--- src/rtl/addr_range_monitor.sv ---
// rtl/addr_range_monitor.sv - multi-channel address range monitor with sticky error, counters and irq
// Optional feature macro: ADDR_RANGE_MON_ASSERT_EN enables per-channel out-of-range assertions.
module addr_range_monitor #(
  parameter int AW     = 8,
  parameter int NCH    = 4,
  parameter int CW     = 8,
  parameter int THRESH = 4
) (
  input  logic              clk,
  input  logic              rst_n,
  input  logic              en,
  input  logic [NCH-1:0]    valid,
  input  logic [NCH*AW-1:0] addr,
  input  logic [NCH*AW-1:0] lo,
  input  logic [NCH*AW-1:0] hi,
  input  logic [NCH-1:0]    clr,
  output logic [NCH-1:0]    err,
  output logic [NCH*CW-1:0] count,
  output logic [NCH*AW-1:0] cap_addr,
  output logic [NCH-1:0]    cfg_err,
  output logic              irq
);

  typedef enum logic {
    CLEAN = 1'b0,
    FAULT = 1'b1
  } ch_state_e;

  localparam logic [CW-1:0] CNT_MAX  = {CW{1'b1}};
  localparam logic [CW-1:0] CNT_ONE  = CW'(1);
  localparam logic [CW-1:0] THRESH_C = CW'(THRESH);

  ch_state_e      state_q [NCH];
  ch_state_e      state_d [NCH];
  logic [CW-1:0]  count_q [NCH];
  logic [CW-1:0]  count_d [NCH];
  logic [AW-1:0]  cap_q   [NCH];
  logic [AW-1:0]  cap_d   [NCH];
  logic [NCH-1:0] cfg_err_q;
  logic [NCH-1:0] cfg_err_d;
  logic           irq_q;
  logic           irq_d;

  logic [NCH-1:0] bad_cfg;
  logic [NCH-1:0] out_of_range;
  logic [NCH-1:0] viol;

  // Per-channel decode: inverted bounds, inclusive unsigned range test, qualified violation.
  always_comb begin
    bad_cfg      = '0;
    out_of_range = '0;
    viol         = '0;
    for (int i = 0; i < NCH; i++) begin
      bad_cfg[i]      = lo[i*AW +: AW] > hi[i*AW +: AW];
      out_of_range[i] = (addr[i*AW +: AW] < lo[i*AW +: AW]) ||
                        (addr[i*AW +: AW] > hi[i*AW +: AW]);
      viol[i]         = en && valid[i] && !bad_cfg[i] && out_of_range[i];
    end
  end

  // Per-channel CLEAN/FAULT next state with saturating count and first-violation capture.
  always_comb begin
    for (int i = 0; i < NCH; i++) begin
      state_d[i] = state_q[i];
      count_d[i] = count_q[i];
      cap_d[i]   = cap_q[i];
      if (clr[i]) begin
        // A violation coinciding with clear starts a fresh record rather than being lost.
        if (viol[i]) begin
          state_d[i] = FAULT;
          count_d[i] = CNT_ONE;
          cap_d[i]   = addr[i*AW +: AW];
        end else begin
          state_d[i] = CLEAN;
          count_d[i] = '0;
          cap_d[i]   = '0;
        end
      end else if (viol[i]) begin
        state_d[i] = FAULT;
        if (count_q[i] != CNT_MAX) begin
          count_d[i] = count_q[i] + CNT_ONE;
        end
        if (state_q[i] == CLEAN) begin
          cap_d[i] = addr[i*AW +: AW];
        end
      end
    end
  end

  // Config flag tracks the bounds; irq follows the already-updated counts, adding one cycle.
  always_comb begin
    cfg_err_d = bad_cfg;
    irq_d     = 1'b0;
    for (int i = 0; i < NCH; i++) begin
      if (count_q[i] >= THRESH_C) begin
        irq_d = 1'b1;
      end
    end
  end

  // Channel state registers; reset discards any pending update.
  always_ff @(posedge clk or negedge rst_n) begin
    if (!rst_n) begin
      for (int i = 0; i < NCH; i++) begin
        state_q[i] <= CLEAN;
        count_q[i] <= '0;
        cap_q[i]   <= '0;
      end
    end else begin
      for (int i = 0; i < NCH; i++) begin
        state_q[i] <= state_d[i];
        count_q[i] <= count_d[i];
        cap_q[i]   <= cap_d[i];
      end
    end
  end

  // Registered status outputs.
  always_ff @(posedge clk or negedge rst_n) begin
    if (!rst_n) begin
      cfg_err_q <= '0;
      irq_q     <= 1'b0;
    end else begin
      cfg_err_q <= cfg_err_d;
      irq_q     <= irq_d;
    end
  end

  // Flatten per-channel state onto the packed output buses.
  always_comb begin
    err      = '0;
    count    = '0;
    cap_addr = '0;
    for (int i = 0; i < NCH; i++) begin
      err[i]                = (state_q[i] == FAULT);
      count[i*CW +: CW]     = count_q[i];
      cap_addr[i*AW +: AW]  = cap_q[i];
    end
  end

  assign cfg_err = cfg_err_q;
  assign irq     = irq_q;

`ifdef ADDR_RANGE_MON_ASSERT_EN
  for (genvar g = 0; g < NCH; g++) begin : g_chk
    a_in_range: assert property (@(posedge clk) disable iff (!rst_n) !viol[g])
      else $error("Address is out of range");
  end
`else
  // No checkers in the default build; port behaviour is unchanged.
`endif

endmodule

--- config.mk ---
export PLATFORM = ihp-sg13g2
export DESIGN_NAME = addr_range_monitor
export DESIGN_NICKNAME = d
export VERILOG_FILES = /design/src/rtl/addr_range_monitor.sv
export SDC_FILE = /design/constraint.sdc
export NUM_CORES = 1
export LEC_CHECK = 0
export ABC_AREA = 1
export BUFFER_PORTS_ARGS = -buffer_cell sg13g2_buf_2
export CAP_MARGIN = 20
export CORE_MARGIN = 30
export CORE_UTILIZATION = 45
export DETAILED_ROUTE_END_ITERATION = 8
export GPL_TIMING_DRIVEN = 0
export PLACE_DENSITY = 0.7
export SLEW_MARGIN = 20
export SYNTH_ARGS = -nofsm -noshare
export SYNTH_HDL_FRONTEND = slang
export SYNTH_SLANG_ARGS = --single-unit
--- constraint.sdc ---
create_clock -name clk -period 1.6 [get_ports clk]
set_input_delay 0 -clock clk [delete_from_list [all_inputs] [get_ports clk]]
set_output_delay 0 -clock clk [all_outputs]
set_load 0.02 [all_outputs]
==> reports/summary.json, run 1 <==
{
  "run_status": {"value": "finished with violations"},
  "violations": {"value": "max-fanout violations"},
  "required_time_at_the_worst_slack_endpoint": {"value": 1770, "unit": "ps"},
  "rsz0062_at_grt": {"value": "no"},
  "cap_viol_max_count": {"value": 0},
  "crit_path_max_incr_delay": {"value": 250, "unit": "ps"},
  "synth_seq_area_share": {"value": 0.3555},
  "clk-insertion-delay-late": {"value": 290, "unit": "ps"},
  "cell_with_the_largest_stage_delay_on_the_worst_path": {"value": "dfrbpq_1"},
  "p_sw_frac": {"value": 0.2086},
  "synth_top_cell_area_share": {"value": 0.3555},
  "drv_fanout": {"value": 1},
  "cts_tree": {"value": "built"},
  "gp_routability_congestion": {"value": 0.5641},
  "post_synth_inst_count": {"value": 876},
  "synthesized_flop_and_latch_total": {"value": 73},
  "power.density_cell_area": {"value": 433.6, "unit": "nW/um2"},
  "drt-initial-drc-count": {"value": 325},
  "cts_setup_buffers": {"value": 0},
  "cts_made_buffers": {"value": 17},
  "numClockSinks": {"value": 73},
  "timing.slew.headroom": {"value": 0.9016},
  "total_global_route_track_usage": {"value": 0.07778},
  "synth_area_leader_cell": {"value": "dfrbpq_1"},
  "preCtsSetupSlack": {"value": 265.0, "unit": "ps"},
  "routed_length_on_metal2": {"value": 13570, "unit": "um"},
  "timing.critical_path.cells": {"value": "nor2b_2 -> nand2_1 -> inv_2 -> nand2_1 -> inv_1 -> nand2_2 -> nor2b_2 -> nand2_1 -> nand3_1 -> buf_8 -> nand2_2 -> nand2_1 -> nand2_1"},
  "category_of_the_worst_setup_path_launch_point": {"value": "register"},
  "design.die.area": {"value": 43900, "unit": "um2"},
  "tapcells_inserted": {"value": 0},
  "hold_class": {"value": "input pin to register"},
  "power.internal": {"value": 4.538, "unit": "mW"},
  "layout.cells.most_common": {"value": "nand2_1"},
  "drt-vias-per-instance": {"value": 5.309},
  "antenna_found_initial": {"value": 0},
  "layout_common_cells": {"value": "nand2_1, buf_2, inv_1, nor2_1, nand3_1"},
  "clock-skew-final": {"value": 3.892, "unit": "ps"},
  "crit_fanout": {"value": 7},
  "ys_warn_count": {"value": 1},
  "cts.reportedPaths.clkPinSlew": {"value": 30, "unit": "ps"},
  "drt_drc_violations_left": {"value": 0},
  "hold_path_depth": {"value": 5},
  "finalWorstSetupSlack": {"value": 241.2, "unit": "ps"},
  "setup.worst_path.end_class": {"value": "register"},
  "dieHeight": {"value": 209.5, "unit": "um"},
  "design.portCount": {"value": 180},
  "metal4_wirelength": {"value": 558, "unit": "um"},
  "total_switching_power": {"value": 1.196, "unit": "mW"},
  "clk_root_buffer_cell": {"value": "buf_8"},
  "die_w": {"value": 209.5, "unit": "um"},
  "postSynthNetCount": {"value": 983},
  "dr.pass1.iters": {"value": 4},
  "report.final.setup_viol": {"value": 0},
  "grt_pass1_wl": {"value": 40100, "unit": "um"},
  "timing_worst_setup_path_type": {"value": "register to register"},
  "hold_path.startpoint": {"value": "valid[3]"},
  "num_antenna_cells": {"value": 0},
  "vdd_drop_max": {"value": 21.15, "unit": "mV"},
  "number_of_core_rows": {"value": 39},
  "grt_max_degree": {"value": 17},
  "hold_path_end": {"value": "err[3]$_DFFE_PN0P_"},
  "avgSynthCellArea": {"value": 11.48, "unit": "um2"},
  "grt_pass1_vias": {"value": 6212},
  "clock_tree.buffer_depth": {"value": 2},
  "effective_utilization_at_floorplan": {"value": 0.4572},
  "route.antenna.remaining_nets": {"value": 0},
  "critical_path_arrival": {"value": 1530, "unit": "ps"},
  "achievable-frequency": {"value": 0.7359, "unit": "GHz"},
  "tightestPinTransition": {"value": 246.7, "unit": "ps"},
  "globalRouteOverflowTotal": {"value": 0},
  "power_frac_comb": {"value": 0.159},
  "maxSlewViolCount": {"value": 0},
  "route.final.wire_length": {"value": 25710, "unit": "um"},
  "critical_path_buf_inv_count": {"value": 3},
  "cts.htree.levels": {"value": 4},
  "fp.coreArea": {"value": 22010, "unit": "um2"},
  "number_of_hold_violations_in_the_final_report": {"value": 0},
  "power_frac_seq": {"value": 0.471},
  "synth_top_cells_by_area": {"value": "dfrbpq_1, nand2_1, nand3_1"},
  "path_delay_family": {"value": "simple AND/OR/NAND/NOR gates"},
  "wire_per_inst": {"value": 22.65, "unit": "um"},
  "finalSetupTns": {"value": 0, "unit": "ps"},
  "synth_cell_types": {"value": 27},
  "area.growth.synth_to_final": {"value": 31.45, "unit": "%"},
  "post-route-period-util": {"value": 0.8492},
  "dp.final_hpwl": {"value": 21300, "unit": "um"},
  "cpMostUsedCell": {"value": "nand2_1"},
  "final_layout_size_suffix_gt1_frac": {"value": 0.2308},
  "worstReg2RegEnd": {"value": "count[17]$_DFFE_PN0P_"},
  "worst-r2r-cell-count": {"value": 13},
  "timing.final.crit_period": {"value": 1359, "unit": "ps"},
  "finish.net_count": {"value": 1237},
  "syn_area": {"value": 10060, "unit": "um2"},
  "p_clk_frac": {"value": 0.370},
  "worst-r2r-setup-slack": {"value": 240, "unit": "ps"},
  "power.leakage": {"value": 624.4, "unit": "nW"},
  "metal3_wirelength_from_detailed_routing": {"value": 11580, "unit": "um"},
  "portBuffers": {"value": 175},
  "routed-via-count": {"value": 6026},
  "crit-reg2reg-launch": {"value": "count[18]$_DFFE_PN0P_"}
}
-- tightest hold or removal path, stage by stage --
cell	delay, ps
buf_2	60
nand2_1	50
a21oi_2	50
nand2_2	50
nand2b_1	60
-- cells in the mapped netlist, drive strengths merged --
cell and n:
inv 115, a21oi 27, nor4 6, o21ai 30, nor2b 16, xor2 9, buf 16, dfrbpq 73
nand4 1, nand3 90, and2 5, a22oi 16, nand2 303, nand3b 1, nor2 116, nand2b 15
xnor2 8, nor3 29
-- through the flow --
stage / util / cells / power, mW / hold slack (ps) / cell area (um2)
6_report: 0.6010 / 1135 / 5.735 / 21.68 / 13230
3_3_place_gp: 0.5293 / 1051 / 3.562 / 179.7 / 11650
5_1_grt: 0.6010 / 1135 / 5.967 / 5.173 / 13230
3_5_place_dp: 0.5362 / 1072 / 3.583 / 181.6 / 11800
4_1_cts: 0.6010 / 1135 / 5.784 / 0.8502 / 13230
2_1_floorplan: - / 876 / 3.193 / 97.01 / 10060
-- power groups by stage --
stage	combinational (mW)	sequential (mW)	clock, mW
2_1_floorplan	0.408	2.79	0
3_3_place_gp	0.841	2.72	0
3_5_place_dp	0.862	2.72	0
4_1_cts	0.923	2.70	2.16
5_1_grt	1.02	2.71	2.24
6_report	0.914	2.70	2.12
-- cell families (layout without fill, tap and decap cells) --
| family | count (synthesis) | in the layout | share of synthesized area |
|---|---|---|---|
| AOI/OAI and AO/OA | 73 | 73 | 0.07136 |
| xor gates and xnor gates | 17 | 17 | 0.02453 |
| buffers and inverters | 131 | 390 | 0.08296 |
| DFF | 73 | 73 | 0.3555 |
| and+or+nand+nor | 582 | 582 | 0.4657 |
-- layout make-up --
type	count	area (um2)
fill	1261	8782
multi-input combinational	672	5650
sequential	73	3576
timing repair buffer	235	2377
clock buffer	17	749.3
inverter	115	673.1
buffer	16	161.5
clock inverter	7	38.10
-- how the worst max path moves through the flow --
stage / from / to / depth (start not counted)
4_1_cts: count[18]$_DFFE_PN0P_ / count[17]$_DFFE_PN0P_ / 13
2_1_floorplan: count[10]$_DFFE_PN0P_ / count[10]$_DFFE_PN0P_ / 12
5_1_grt: count[0]$_DFFE_PN0P_ / count[6]$_DFFE_PN0P_ / 14
3_5_place_dp: count[18]$_DFFE_PN0P_ / count[19]$_DFFE_PN0P_ / 13
6_report: count[18]$_DFFE_PN0P_ / count[17]$_DFFE_PN0P_ / 13
3_3_place_gp: count[18]$_DFFE_PN0P_ / count[17]$_DFFE_PN0P_ / 13
-- sequential cells by signal, summed over array words and instances, names as in the netlist --
register	count
count	32
cfg_err	4
err	4
cap_addr	32
irq	1
-- metal layers --
layer | track usage | share of wire
Metal4 | 0.0006879 | 0.022
Metal2 | 0.1868 | 0.53
Metal5 | 0 | 0
Metal3 | 0.1295 | 0.45
-- timing repair --
item	CTS	global route
gates resized for setup	0	0
hold buffers	39	0
endpoints found under the hold margin	41	0
(Power assumes the default switching activity.)
==> run 2: changes to the inputs <==
--- a/config.mk
+++ b/config.mk
@@ -5,14 +5,14 @@
 export SDC_FILE = /design/constraint.sdc
 export NUM_CORES = 1
 export LEC_CHECK = 0
-export ABC_AREA = 1
+export ABC_AREA = 0
 export BUFFER_PORTS_ARGS = -buffer_cell sg13g2_buf_2
 export CAP_MARGIN = 20
 export CORE_MARGIN = 30
 export CORE_UTILIZATION = 45
 export DETAILED_ROUTE_END_ITERATION = 8
 export GPL_TIMING_DRIVEN = 0
-export PLACE_DENSITY = 0.7
+export PLACE_DENSITY = 0.73
 export SLEW_MARGIN = 20
 export SYNTH_ARGS = -nofsm -noshare
 export SYNTH_HDL_FRONTEND = slang
==> constraint.sdc (replaced) <==
create_clock -name clk -period 1.24 [get_ports clk]
set_input_delay 0 -clock clk [delete_from_list [all_inputs] [get_ports clk]]
set_output_delay 0 -clock clk [all_outputs]
set_load 0.02 [all_outputs]
==> run 2 against run 1 <==
Against the previous run:
- the flow finishes with violations (max-fanout violations, negative setup slack)
- clock skew grew 6.6 ps
- clock-buffer cell count unchanged
- via count increased by 4.0%
- sequential cell count unchanged
- final cell count decreased by 7.3%
- register-to-register slack worse by 250 ps
- highest routed layer unchanged
- hold slack got worse by 4.3 ps
- die area stayed put
- clock power increased by 31%
- core utilization up 4.7 points
- combinational power grew 42%
- largest power group unchanged
==> reports/summary.json, run 2 <==
{
  "run_status": {"value": "finished with violations", "change": "unchanged"},
  "violations": {"value": "max-fanout violations, negative setup slack", "change": "was max-fanout violations"},
  "dr.pass1.iters": {"value": 5, "change": "was 4"},
  "grt_max_degree": {"value": 17, "change": "unchanged"},
  "vdd_drop_max": {"value": 13.51, "unit": "mV", "change": "was 21.15 mV"},
  "numClockSinks": {"value": 73, "change": "unchanged"},
  "fraction_of_synthesized_cell_area_in_xor_and_xnor_cells": {"value": 0.03751, "change": "was 0.02453"},
  "synthesized_flop_and_latch_total": {"value": 73, "change": "unchanged"},
  "category_of_the_worst_setup_path_launch_point": {"value": "input pin", "change": "was register"},
  "portBuffers": {"value": 164, "change": "was 175"},
  "n_fill_cell": {"value": 1145, "change": "was 1261"},
  "multiInputGateArea": {"value": 5886, "unit": "um2", "change": "was 5650 um2"},
  "achievable-frequency": {"value": 0.7689, "unit": "GHz"},
  "die_w": {"value": 209.5, "unit": "um", "change": "unchanged"},
  "layout.cells.most_common": {"value": "buf_2", "change": "was nand2_1"},
  "dp.final_hpwl": {"value": 21950, "unit": "um", "change": "was 21300 um"},
  "cts.htree.levels": {"value": 4, "change": "unchanged"},
  "synth_area_leader_cell": {"value": "dfrbpq_1", "change": "unchanged"},
  "critical_path_buf_inv_count": {"value": 4, "change": "was 3"},
  "cap_viol_max_count": {"value": 0, "change": "unchanged"},
  "number_of_hold_violations_in_the_final_report": {"value": 0, "change": "unchanged"},
  "synthSimpleGateAreaFrac": {"value": 0.3317, "change": "was 0.4657"},
  "synth_top_cell_area_share": {"value": 0.3555, "change": "about the same"},
  "cts.reportedPaths.clkPinSlew": {"value": 30, "unit": "ps", "change": "about the same"},
  "drt-initial-drc-count": {"value": 405, "change": "was 325"},
  "gp_routability_congestion": {"value": 0.5547, "change": "was 0.5641"},
  "fp.coreArea": {"value": 22010, "unit": "um2", "change": "unchanged"},
  "effective_utilization_at_floorplan": {"value": 0.4572, "change": "unchanged"},
  "timing.critical_path.cells": {"value": "buf_2 -> nand2b_1 -> a221oi_1 -> buf_2 -> nor4_2 -> or4_1 -> a221oi_1 -> nor3_2 -> nor2_2 -> buf_1 -> buf_1 -> nand4_1 -> a21oi_1", "change": "was nor2b_2 -> nand2_1 -> inv_2 -> nand2_1 -> inv_1 -> nand2_2 -> nor2b_2 -> nand2_1 -> nand3_1 -> buf_8 -> nand2_2 -> nand2_1 -> nand2_1"},
  "ys_warn_count": {"value": 1, "change": "unchanged"},
  "design.portCount": {"value": 180, "change": "unchanged"},
  "power.leakage": {"value": 594.2, "unit": "nW", "change": "was 624.4 nW"},
  "synth_cell_types": {"value": 36, "change": "was 27"},
  "antenna_found_initial": {"value": 0, "change": "unchanged"},
  "drv_fanout": {"value": 1, "change": "unchanged"},
  "timing.slew.headroom": {"value": 0.8423, "change": "was 0.9016"},
  "area.growth.synth_to_final": {"value": 41.68, "unit": "%", "change": "was 31.45%"},
  "crit_path_max_incr_delay": {"value": 230, "unit": "ps", "change": "was 250 ps"},
  "maxSlewViolCount": {"value": 0, "change": "unchanged"},
  "finish.net_count": {"value": 1154, "change": "was 1237"},
  "tapcells_inserted": {"value": 0, "change": "unchanged"},
  "synth_top_cells_by_area": {"value": "dfrbpq_1, o21ai_1, nor2b_1", "change": "was dfrbpq_1, nand2_1, nand3_1"},
  "dieHeight": {"value": 209.5, "unit": "um", "change": "unchanged"},
  "synth_seq_area_share": {"value": 0.3555, "change": "about the same"},
  "clk_root_buffer_cell": {"value": "buf_8", "change": "unchanged"},
  "place_inst": {"value": 934, "change": "was 1072"},
  "timing_worst_setup_path_type": {"value": "input pin to register", "change": "was register to register"},
  "power.density_cell_area": {"value": 526.2, "unit": "nW/um2", "change": "was 433.6 nW/um2"},
  "cts_tree": {"value": "built", "change": "unchanged"},
  "total_global_route_track_usage": {"value": 0.08177, "change": "was 0.07778"},
  "dpl_cell_area": {"value": 11880, "unit": "um2", "change": "was 11800 um2"},
  "setup.worst_path.end_class": {"value": "register", "change": "unchanged"},
  "timing.final.crit_period": {"value": 1300, "unit": "ps"},
  "drt_drc_violations_left": {"value": 0, "change": "unchanged"},
  "synth_common_cells": {"value": "inv_1, dfrbpq_1, o21ai_1", "change": "was nand2_1, nor2_1, inv_1"},
  "avgSynthCellArea": {"value": 13.49, "unit": "um2", "change": "was 11.48 um2"},
  "post_synth_inst_count": {"value": 746, "change": "was 876"},
  "syn_area": {"value": 10060, "unit": "um2", "change": "unchanged"},
  "hold_ws": {"value": 17.35, "unit": "ps", "change": "was 21.68 ps"},
  "synth.most_common_cell": {"value": "inv_1", "change": "was nand2_1"},
  "grt_pass1_wl": {"value": 41950, "unit": "um", "change": "was 40100 um"},
  "number_of_core_rows": {"value": 39, "change": "unchanged"},
  "finalWorstSetupSlack": {"value": -60.50, "unit": "ps", "change": "was 241.2 ps"},
  "drt-vias-per-instance": {"value": 5.959, "change": "was 5.309"},
  "register_area": {"value": 3598, "unit": "um2", "change": "was 3576 um2"},
  "design.die.area": {"value": 43900, "unit": "um2", "change": "unchanged"},
  "report.final.setup_viol": {"value": 21, "change": "was 0"},
  "layout_common_cells": {"value": "buf_2, buf_1, inv_1, o21ai_1, dfrbpq_1", "change": "was nand2_1, buf_2, inv_1, nor2_1, nand3_1"},
  "hold_class": {"value": "input pin to register", "change": "unchanged"},
  "top_ff_cell_synth": {"value": "dfrbpq_1", "change": "unchanged"},
  "critical_path_arrival": {"value": 1470, "unit": "ps", "change": "was 1530 ps"},
  "post-route-period-util": {"value": 1.049},
  "clk-insertion-delay-late": {"value": 300, "unit": "ps", "change": "was 290 ps"},
  "num_antenna_cells": {"value": 0, "change": "unchanged"},
  "routed-via-count": {"value": 6269, "change": "was 6026"},
  "path_delay_family": {"value": "simple AND/OR/NAND/NOR gates", "change": "unchanged"},
  "clock_tree.buffer_depth": {"value": 2, "change": "unchanged"},
  "synth.area.mux_share": {"value": 0.03427, "change": "was 0"},
  "fin_area": {"value": 14250, "unit": "um2", "change": "was 13230 um2"},
  "grt_pass1_vias": {"value": 6152, "change": "was 6212"},
  "power": {"value": 7.500, "unit": "mW", "change": "was 5.735 mW"},
  "tightestPinTransition": {"value": 395.3, "unit": "ps", "change": "was 246.7 ps"},
  "globalRouteOverflowTotal": {"value": 0, "change": "unchanged"},
  "route.antenna.remaining_nets": {"value": 0, "change": "unchanged"},
  "cell_with_the_largest_stage_delay_on_the_worst_path": {"value": "or4_1", "change": "was dfrbpq_1"},
  "route.final.wire_length": {"value": 28900, "unit": "um", "change": "was 25710 um"},
  "cts_made_buffers": {"value": 17, "change": "unchanged"},
  "postSynthNetCount": {"value": 853, "change": "was 983"},
  "rsz0062_at_grt": {"value": "yes", "change": "was no"},
  "synth_compound_gate_area_share": {"value": 0.1682, "change": "was 0.07136"},
  "synth_comb_area_leader": {"value": "simple AND/OR/NAND/NOR gates", "change": "unchanged"},
  "wire_per_inst": {"value": 27.47, "unit": "um", "change": "was 22.65 um"},
  "fin_cells": {"value": 1052, "change": "was 1135"},
  "required_time_at_the_worst_slack_endpoint": {"value": 1410, "unit": "ps", "change": "was 1770 ps"},
  "final_layout_size_suffix_gt1_frac": {"value": 0.2500, "change": "was 0.2308"},
  "crit_fanout": {"value": 6, "change": "was 7"},
  "final_core_utilization": {"value": 0.6477, "change": "was 0.6010"},
  "clock-skew-final": {"value": 10.50, "unit": "ps", "change": "was 3.892 ps"}
}
==> run 2: changes by cell type after synthesis, sizes merged, moves of 14 or more <==
cell	before	now
a21o	0	24
a221oi	0	17
buf	16	30
inv	115	76
mux2	0	19
nand2	303	56
nand2b	15	38
nand3	90	41
nand4	1	16
nor2	116	54
nor2b	16	55
o21ai	30	72
==> run 2: tightest hold or removal path: cells and delay by family <==
kind	cells	cell delay [ps]
buffers and inverters	1	80
AOI/OAI and AO/OA	3	190
==> run 2: per-stage QoR <==
step	TNS [ps]	setup slack [ps]
global route	-3726	-122.2
CTS	0	1.182
global placement	-17370	-432.4
floorplan	-1438	-146.2
finish	-409.1	-60.50
detailed placement	-27250	-670.6
==> run 2: final timing paths <==
check / from / cells after the start / slack [ps] / endpoint
hold reg to reg: cap_addr[17]$_DFFE_PN0P_ / 2 / 290 / cap_addr[17]$_DFFE_PN0P_
hold / removal: hi[7] / 4 / 20 / cfg_err[0]$_DFF_PN0_
min in group asynchronous: rst_n / 2 / 140 / count[2]$_DFFE_PN0P_
setup reg to reg: count[4]$_DFFE_PN0P_ / 7 / -10 / count[4]$_DFFE_PN0P_
setup / recovery: lo[24] / 13 / -60 / count[31]$_DFFE_PN0P_
max in group asynchronous: rst_n / 4 / 500 / cap_addr[20]$_DFFE_PN0P_
==> run 2: timing repair <==
action / CTS / global route
hold buffers: 34 / 0
setup buffers: 21 / 43
hold endpoints to repair: 37 / 0
resized for setup: 31 / 47
setup endpoints to repair: 58 / 61
pin swaps: 28 / 66
==> run 2: logic make-up after synthesis <==
logic type                Yosys count
buffers and inverters             106
and+or+nand+nor                   359
xor gates and xnor gates           26
AOI/OAI and AO/OA                 163
DFF                                73
muxes                              19
==> run 2: final cells by class <==
cell class	instances	area share
Buffer	28	0.03195
Clock buffer	17	0.05257
Clock inverter	7	0.002673
Inverter	76	0.03068
Multi-Input combinational cell	567	0.4129
Sequential cell	73	0.2524
Timing Repair Buffer	284	0.2168
==> run 2: power by group <==
group | internal (mW) | switching (mW)
Combinational | 0.618 | 0.678
Sequential | 3.37 | 0.0536
Clock | 1.94 | 0.836
==> run 2: metal layers <==
metal   up-vias  track usage  wire, um
Metal1     3248            -         -
Metal3      177       0.1304     12410
Metal4        0            0       942
Metal5        -            0         0
Metal2     2844       0.2045     15550
==> run 3: changes to the inputs <==
--- a/config.mk
+++ b/config.mk
@@ -10,9 +10,11 @@
 export CAP_MARGIN = 20
 export CORE_MARGIN = 30
 export CORE_UTILIZATION = 45
+export CTS_BUF_LIST = sg13g2_buf_4 sg13g2_buf_8 sg13g2_buf_16
 export DETAILED_ROUTE_END_ITERATION = 8
+export GPL_ROUTABILITY_DRIVEN = 0
 export GPL_TIMING_DRIVEN = 0
-export PLACE_DENSITY = 0.73
+export PLACE_DENSITY = 0.7
 export SLEW_MARGIN = 20
 export SYNTH_ARGS = -nofsm -noshare
 export SYNTH_HDL_FRONTEND = slang
==> constraint.sdc (replaced) <==
create_clock -name clk -period 1.2 [get_ports clk]
set_input_delay 0 -clock clk [delete_from_list [all_inputs] [get_ports clk]]
set_output_delay 0 -clock clk [all_outputs]
set_load 0.02 [all_outputs]
==> run 3 against run 2 <==
Against the previous run:
- sequential share of layout area down 0.74 points
- setup slack better by 4.5 ps
- critical path depth shrank 1
- combinational power increased by 8%
- wire length fell by 1.9%
- the run still ends with max-fanout violations, negative setup slack unresolved
- total power increased by 4.2%
- hold slack gained 12 ps
- clock skew fell by 5.6 ps
- cell area increased by 2.9%
- sequential cell count unchanged
==> reports/summary.json, run 3 (synthesis results as in run 2) <==
{
  "path_delay_family": {"value": "simple AND/OR/NAND/NOR gates", "change": "unchanged"},
  "rsz0062_at_grt": {"value": "yes", "change": "unchanged"},
  "cts_made_buffers": {"value": 17, "change": "unchanged"},
  "routed-via-count": {"value": 6242, "change": "was 6269"},
  "number_of_core_rows": {"value": 39, "change": "unchanged"},
  "cts.htree.levels": {"value": 4, "change": "unchanged"},
  "clock_tree.buffer_depth": {"value": 2, "change": "unchanged"},
  "crit_fanout": {"value": 7, "change": "was 6"},
  "power.internal": {"value": 6.199, "unit": "mW", "change": "was 5.932 mW"},
  "globalRouteOverflowTotal": {"value": 0, "change": "unchanged"},
  "tightestPinTransition": {"value": 365.8, "unit": "ps", "change": "was 395.3 ps"},
  "hold_ws": {"value": 29.83, "unit": "ps", "change": "was 17.35 ps"},
  "effective_utilization_at_floorplan": {"value": 0.4572, "change": "unchanged"},
  "achievable-frequency": {"value": 0.7962, "unit": "GHz"},
  "multiInputGateArea": {"value": 5977, "unit": "um2", "change": "was 5886 um2"},
  "busiest_layer": {"value": "Metal2", "change": "unchanged"},
  "fp.coreArea": {"value": 22010, "unit": "um2", "change": "unchanged"},
  "finalWorstSetupSlack": {"value": -55.95, "unit": "ps", "change": "was -60.50 ps"},
  "antenna_found_initial": {"value": 0, "change": "unchanged"},
  "setup.worst_path.end_class": {"value": "register", "change": "unchanged"},
  "drt-vias-per-instance": {"value": 5.850, "change": "was 5.959"},
  "drt-initial-drc-count": {"value": 344, "change": "was 405"},
  "drv_fanout": {"value": 1, "change": "unchanged"},
  "final_core_utilization": {"value": 0.6666, "change": "was 0.6477"},
  "grt_pass1_vias": {"value": 6196, "change": "was 6152"},
  "dieHeight": {"value": 209.5, "unit": "um", "change": "unchanged"},
  "tapcells_inserted": {"value": 0, "change": "unchanged"},
  "violations": {"value": "max-fanout violations, negative setup slack", "change": "unchanged"},
  "cap_viol_max_count": {"value": 0, "change": "unchanged"},
  "layout.cells.most_common": {"value": "buf_2", "change": "unchanged"},
  "p_sw_frac": {"value": 0.2064, "change": "was 0.2090"},
  "total_switching_power": {"value": 1.613, "unit": "mW", "change": "was 1.567 mW"},
  "worstSetupPathDepth": {"value": 12, "change": "was 13"},
  "timing.slew.headroom": {"value": 0.8541, "change": "was 0.8423"},
  "num_antenna_cells": {"value": 0, "change": "unchanged"},
  "die_w": {"value": 209.5, "unit": "um", "change": "unchanged"},
  "area.growth.synth_to_final": {"value": 45.81, "unit": "%", "change": "was 41.68%"},
  "fin_cells": {"value": 1067, "change": "was 1052"},
  "cts.reportedPaths.clkPinSlew": {"value": 30, "unit": "ps", "change": "about the same"},
  "timing.final.crit_period": {"value": 1256, "unit": "ps"},
  "worst-r2r-cell-count": {"value": 7, "change": "unchanged"},
  "design.die.area": {"value": 43900, "unit": "um2", "change": "unchanged"},
  "crit_path_max_incr_delay": {"value": 160, "unit": "ps", "change": "was 230 ps"},
  "register_area": {"value": 3594, "unit": "um2", "change": "was 3598 um2"},
  "critical_path_arrival": {"value": 1430, "unit": "ps", "change": "was 1470 ps"},
  "grt_max_degree": {"value": 17, "change": "unchanged"},
  "wire_per_inst": {"value": 26.59, "unit": "um", "change": "was 27.47 um"},
  "timing_worst_setup_path_type": {"value": "input pin to register", "change": "unchanged"},
  "total_global_route_track_usage": {"value": 0.08078, "change": "was 0.08177"},
  "finish.net_count": {"value": 1163, "change": "was 1154"},
  "final_layout_size_suffix_gt1_frac": {"value": 0.2690, "change": "was 0.2500"},
  "number_of_hold_violations_in_the_final_report": {"value": 0, "change": "unchanged"},
  "p_clk_frac": {"value": 0.368, "change": "was 0.371"},
  "clk-insertion-delay-late": {"value": 290, "unit": "ps", "change": "was 300 ps"},
  "cts_tree": {"value": "built", "change": "unchanged"},
  "layout_common_cells": {"value": "buf_2, inv_1, buf_1, o21ai_1, dfrbpq_1", "change": "was buf_2, buf_1, inv_1, o21ai_1, dfrbpq_1"},
  "hold_class": {"value": "input pin to register", "change": "unchanged"},
  "fin_area": {"value": 14670, "unit": "um2", "change": "was 14250 um2"},
  "clock-skew-final": {"value": 4.921, "unit": "ps", "change": "was 10.50 ps"},
  "route.final.wire_length": {"value": 28370, "unit": "um", "change": "was 28900 um"},
  "run_status": {"value": "finished with violations", "change": "unchanged"},
  "critical_path_buf_inv_count": {"value": 3, "change": "was 4"},
  "grt_use_metal4": {"value": 0, "change": "unchanged"},
  "finalSetupTns": {"value": -527.0, "unit": "ps", "change": "was -409.1 ps"},
  "dr.pass1.iters": {"value": 5, "change": "unchanged"},
  "required_time_at_the_worst_slack_endpoint": {"value": 1370, "unit": "ps", "change": "was 1410 ps"},
  "dpl_cell_area": {"value": 11900, "unit": "um2", "change": "was 11880 um2"},
  "grt_pass1_wl": {"value": 41750, "unit": "um", "change": "was 41950 um"},
  "route.antenna.remaining_nets": {"value": 0, "change": "unchanged"},
  "numClockSinks": {"value": 73, "change": "unchanged"},
  "power_frac_seq": {"value": 0.453, "change": "was 0.456"},
  "n_fill_cell": {"value": 1110, "change": "was 1145"},
  "place_inst": {"value": 935, "change": "was 934"},
  "hold_path_depth": {"value": 3, "change": "was 4"},
  "clk_root_buffer_cell": {"value": "buf_8", "change": "unchanged"},
  "maxSlewViolCount": {"value": 0, "change": "unchanged"},
  "category_of_the_worst_setup_path_launch_point": {"value": "input pin", "change": "unchanged"},
  "drt_drc_violations_left": {"value": 0, "change": "unchanged"},
  "grtUsagemetal3": {"value": 0.1319, "change": "was 0.1304"},
  "power.density_cell_area": {"value": 532.5, "unit": "nW/um2", "change": "was 526.2 nW/um2"},
  "report.final.setup_viol": {"value": 32, "change": "was 21"},
  "design.portCount": {"value": 180, "change": "unchanged"},
  "cell_with_the_largest_stage_delay_on_the_worst_path": {"value": "a221oi_1", "change": "was or4_1"},
  "use_metal2": {"value": 0.1981, "change": "was 0.2045"},
  "post-route-period-util": {"value": 1.047},
  "power.leakage": {"value": 581.5, "unit": "nW", "change": "was 594.2 nW"},
  "dp.final_hpwl": {"value": 21770, "unit": "um", "change": "was 21950 um"},
  "vdd_drop_max": {"value": 19.89, "unit": "mV", "change": "was 13.51 mV"},
  "portBuffers": {"value": 164, "change": "unchanged"},
  "timing.critical_path.cells": {"value": "buf_8 -> nand2b_1 -> o21ai_1 -> nand2_1 -> a221oi_1 -> or2_1 -> a221oi_1 -> nor4_2 -> buf_2 -> buf_8 -> and4_1 -> mux2_1", "change": "was buf_2 -> nand2b_1 -> a221oi_1 -> buf_2 -> nor4_2 -> or4_1 -> a221oi_1 -> nor3_2 -> nor2_2 -> buf_1 -> buf_1 -> nand4_1 -> a21oi_1"},
  "power_frac_comb": {"value": 0.180, "change": "was 0.173"}
}
run 3: metrics by stage:
stage	worst slack (ps)	total power, mW
final	-55.95	7.812
after global routing	-164.6	8.098
after CTS	-44.80	7.723
after detailed placement	-640.6	4.670
after global placement	-476.6	4.640
after floorplan	-186.2	4.197
run 3: layout make-up:
class,count,share of cell area
Multi-Input combinational cell,567,0.4074
Clock buffer,17,0.05108
Sequential cell,73,0.2450
Buffer,27,0.03352
Inverter,76,0.03006
Timing Repair Buffer,294,0.2281
Clock inverter,13,0.004824
run 3: worst min-delay path: cells and delay by family:
kind            cells  cell delay (ps)
compound gates      1               50
simple gates        1              110
buf+inv             1              120
run 3: repair_timing:
action | CTS | global route
hold buffers | 34 | 0
gates resized for setup | 44 | 56
endpoints found under the hold margin | 38 | 0
endpoints found under the setup margin | 62 | 62
setup buffers | 37 | 34
pin swaps | 42 | 39
run 3: per-layer routing:
| layer | vias up | routed length (um) |
|---|---|---|
| Metal5 | - | 0 |
| Metal3 | 121 | 12470 |
| Metal1 | 3275 | - |
| Metal2 | 2846 | 15400 |
| Metal4 | 0 | 497 |
run 3: power by group through the flow:
| stage | combinational [mW] | clock, mW | sequential, mW |
|---|---|---|---|
| floorplan | 0.560 | 0 | 3.64 |
| global placement | 1.08 | 0 | 3.56 |
| detailed placement | 1.11 | 0 | 3.56 |
| CTS | 1.26 | 2.93 | 3.54 |
| global route | 1.52 | 3.03 | 3.55 |
| finish | 1.40 | 2.87 | 3.54 |
run 3: worst paths after layout:
kind                            slack, ps                       end                     start
worst min-delay path                   30        err[3]$_DFFE_PN0P_                    clr[3]
worst max-delay path                  -60     count[20]$_DFFE_PN0P_                  addr[16]
max in group asynchronous             480  cap_addr[21]$_DFFE_PN0P_                     rst_n
min in group asynchronous              40             irq$_DFF_PN0_                     rst_n
worst min register to register        290  cap_addr[17]$_DFFE_PN0P_  cap_addr[17]$_DFFE_PN0P_
worst max register to register        -40      count[4]$_DFFE_PN0P_      count[2]$_DFFE_PN0P_
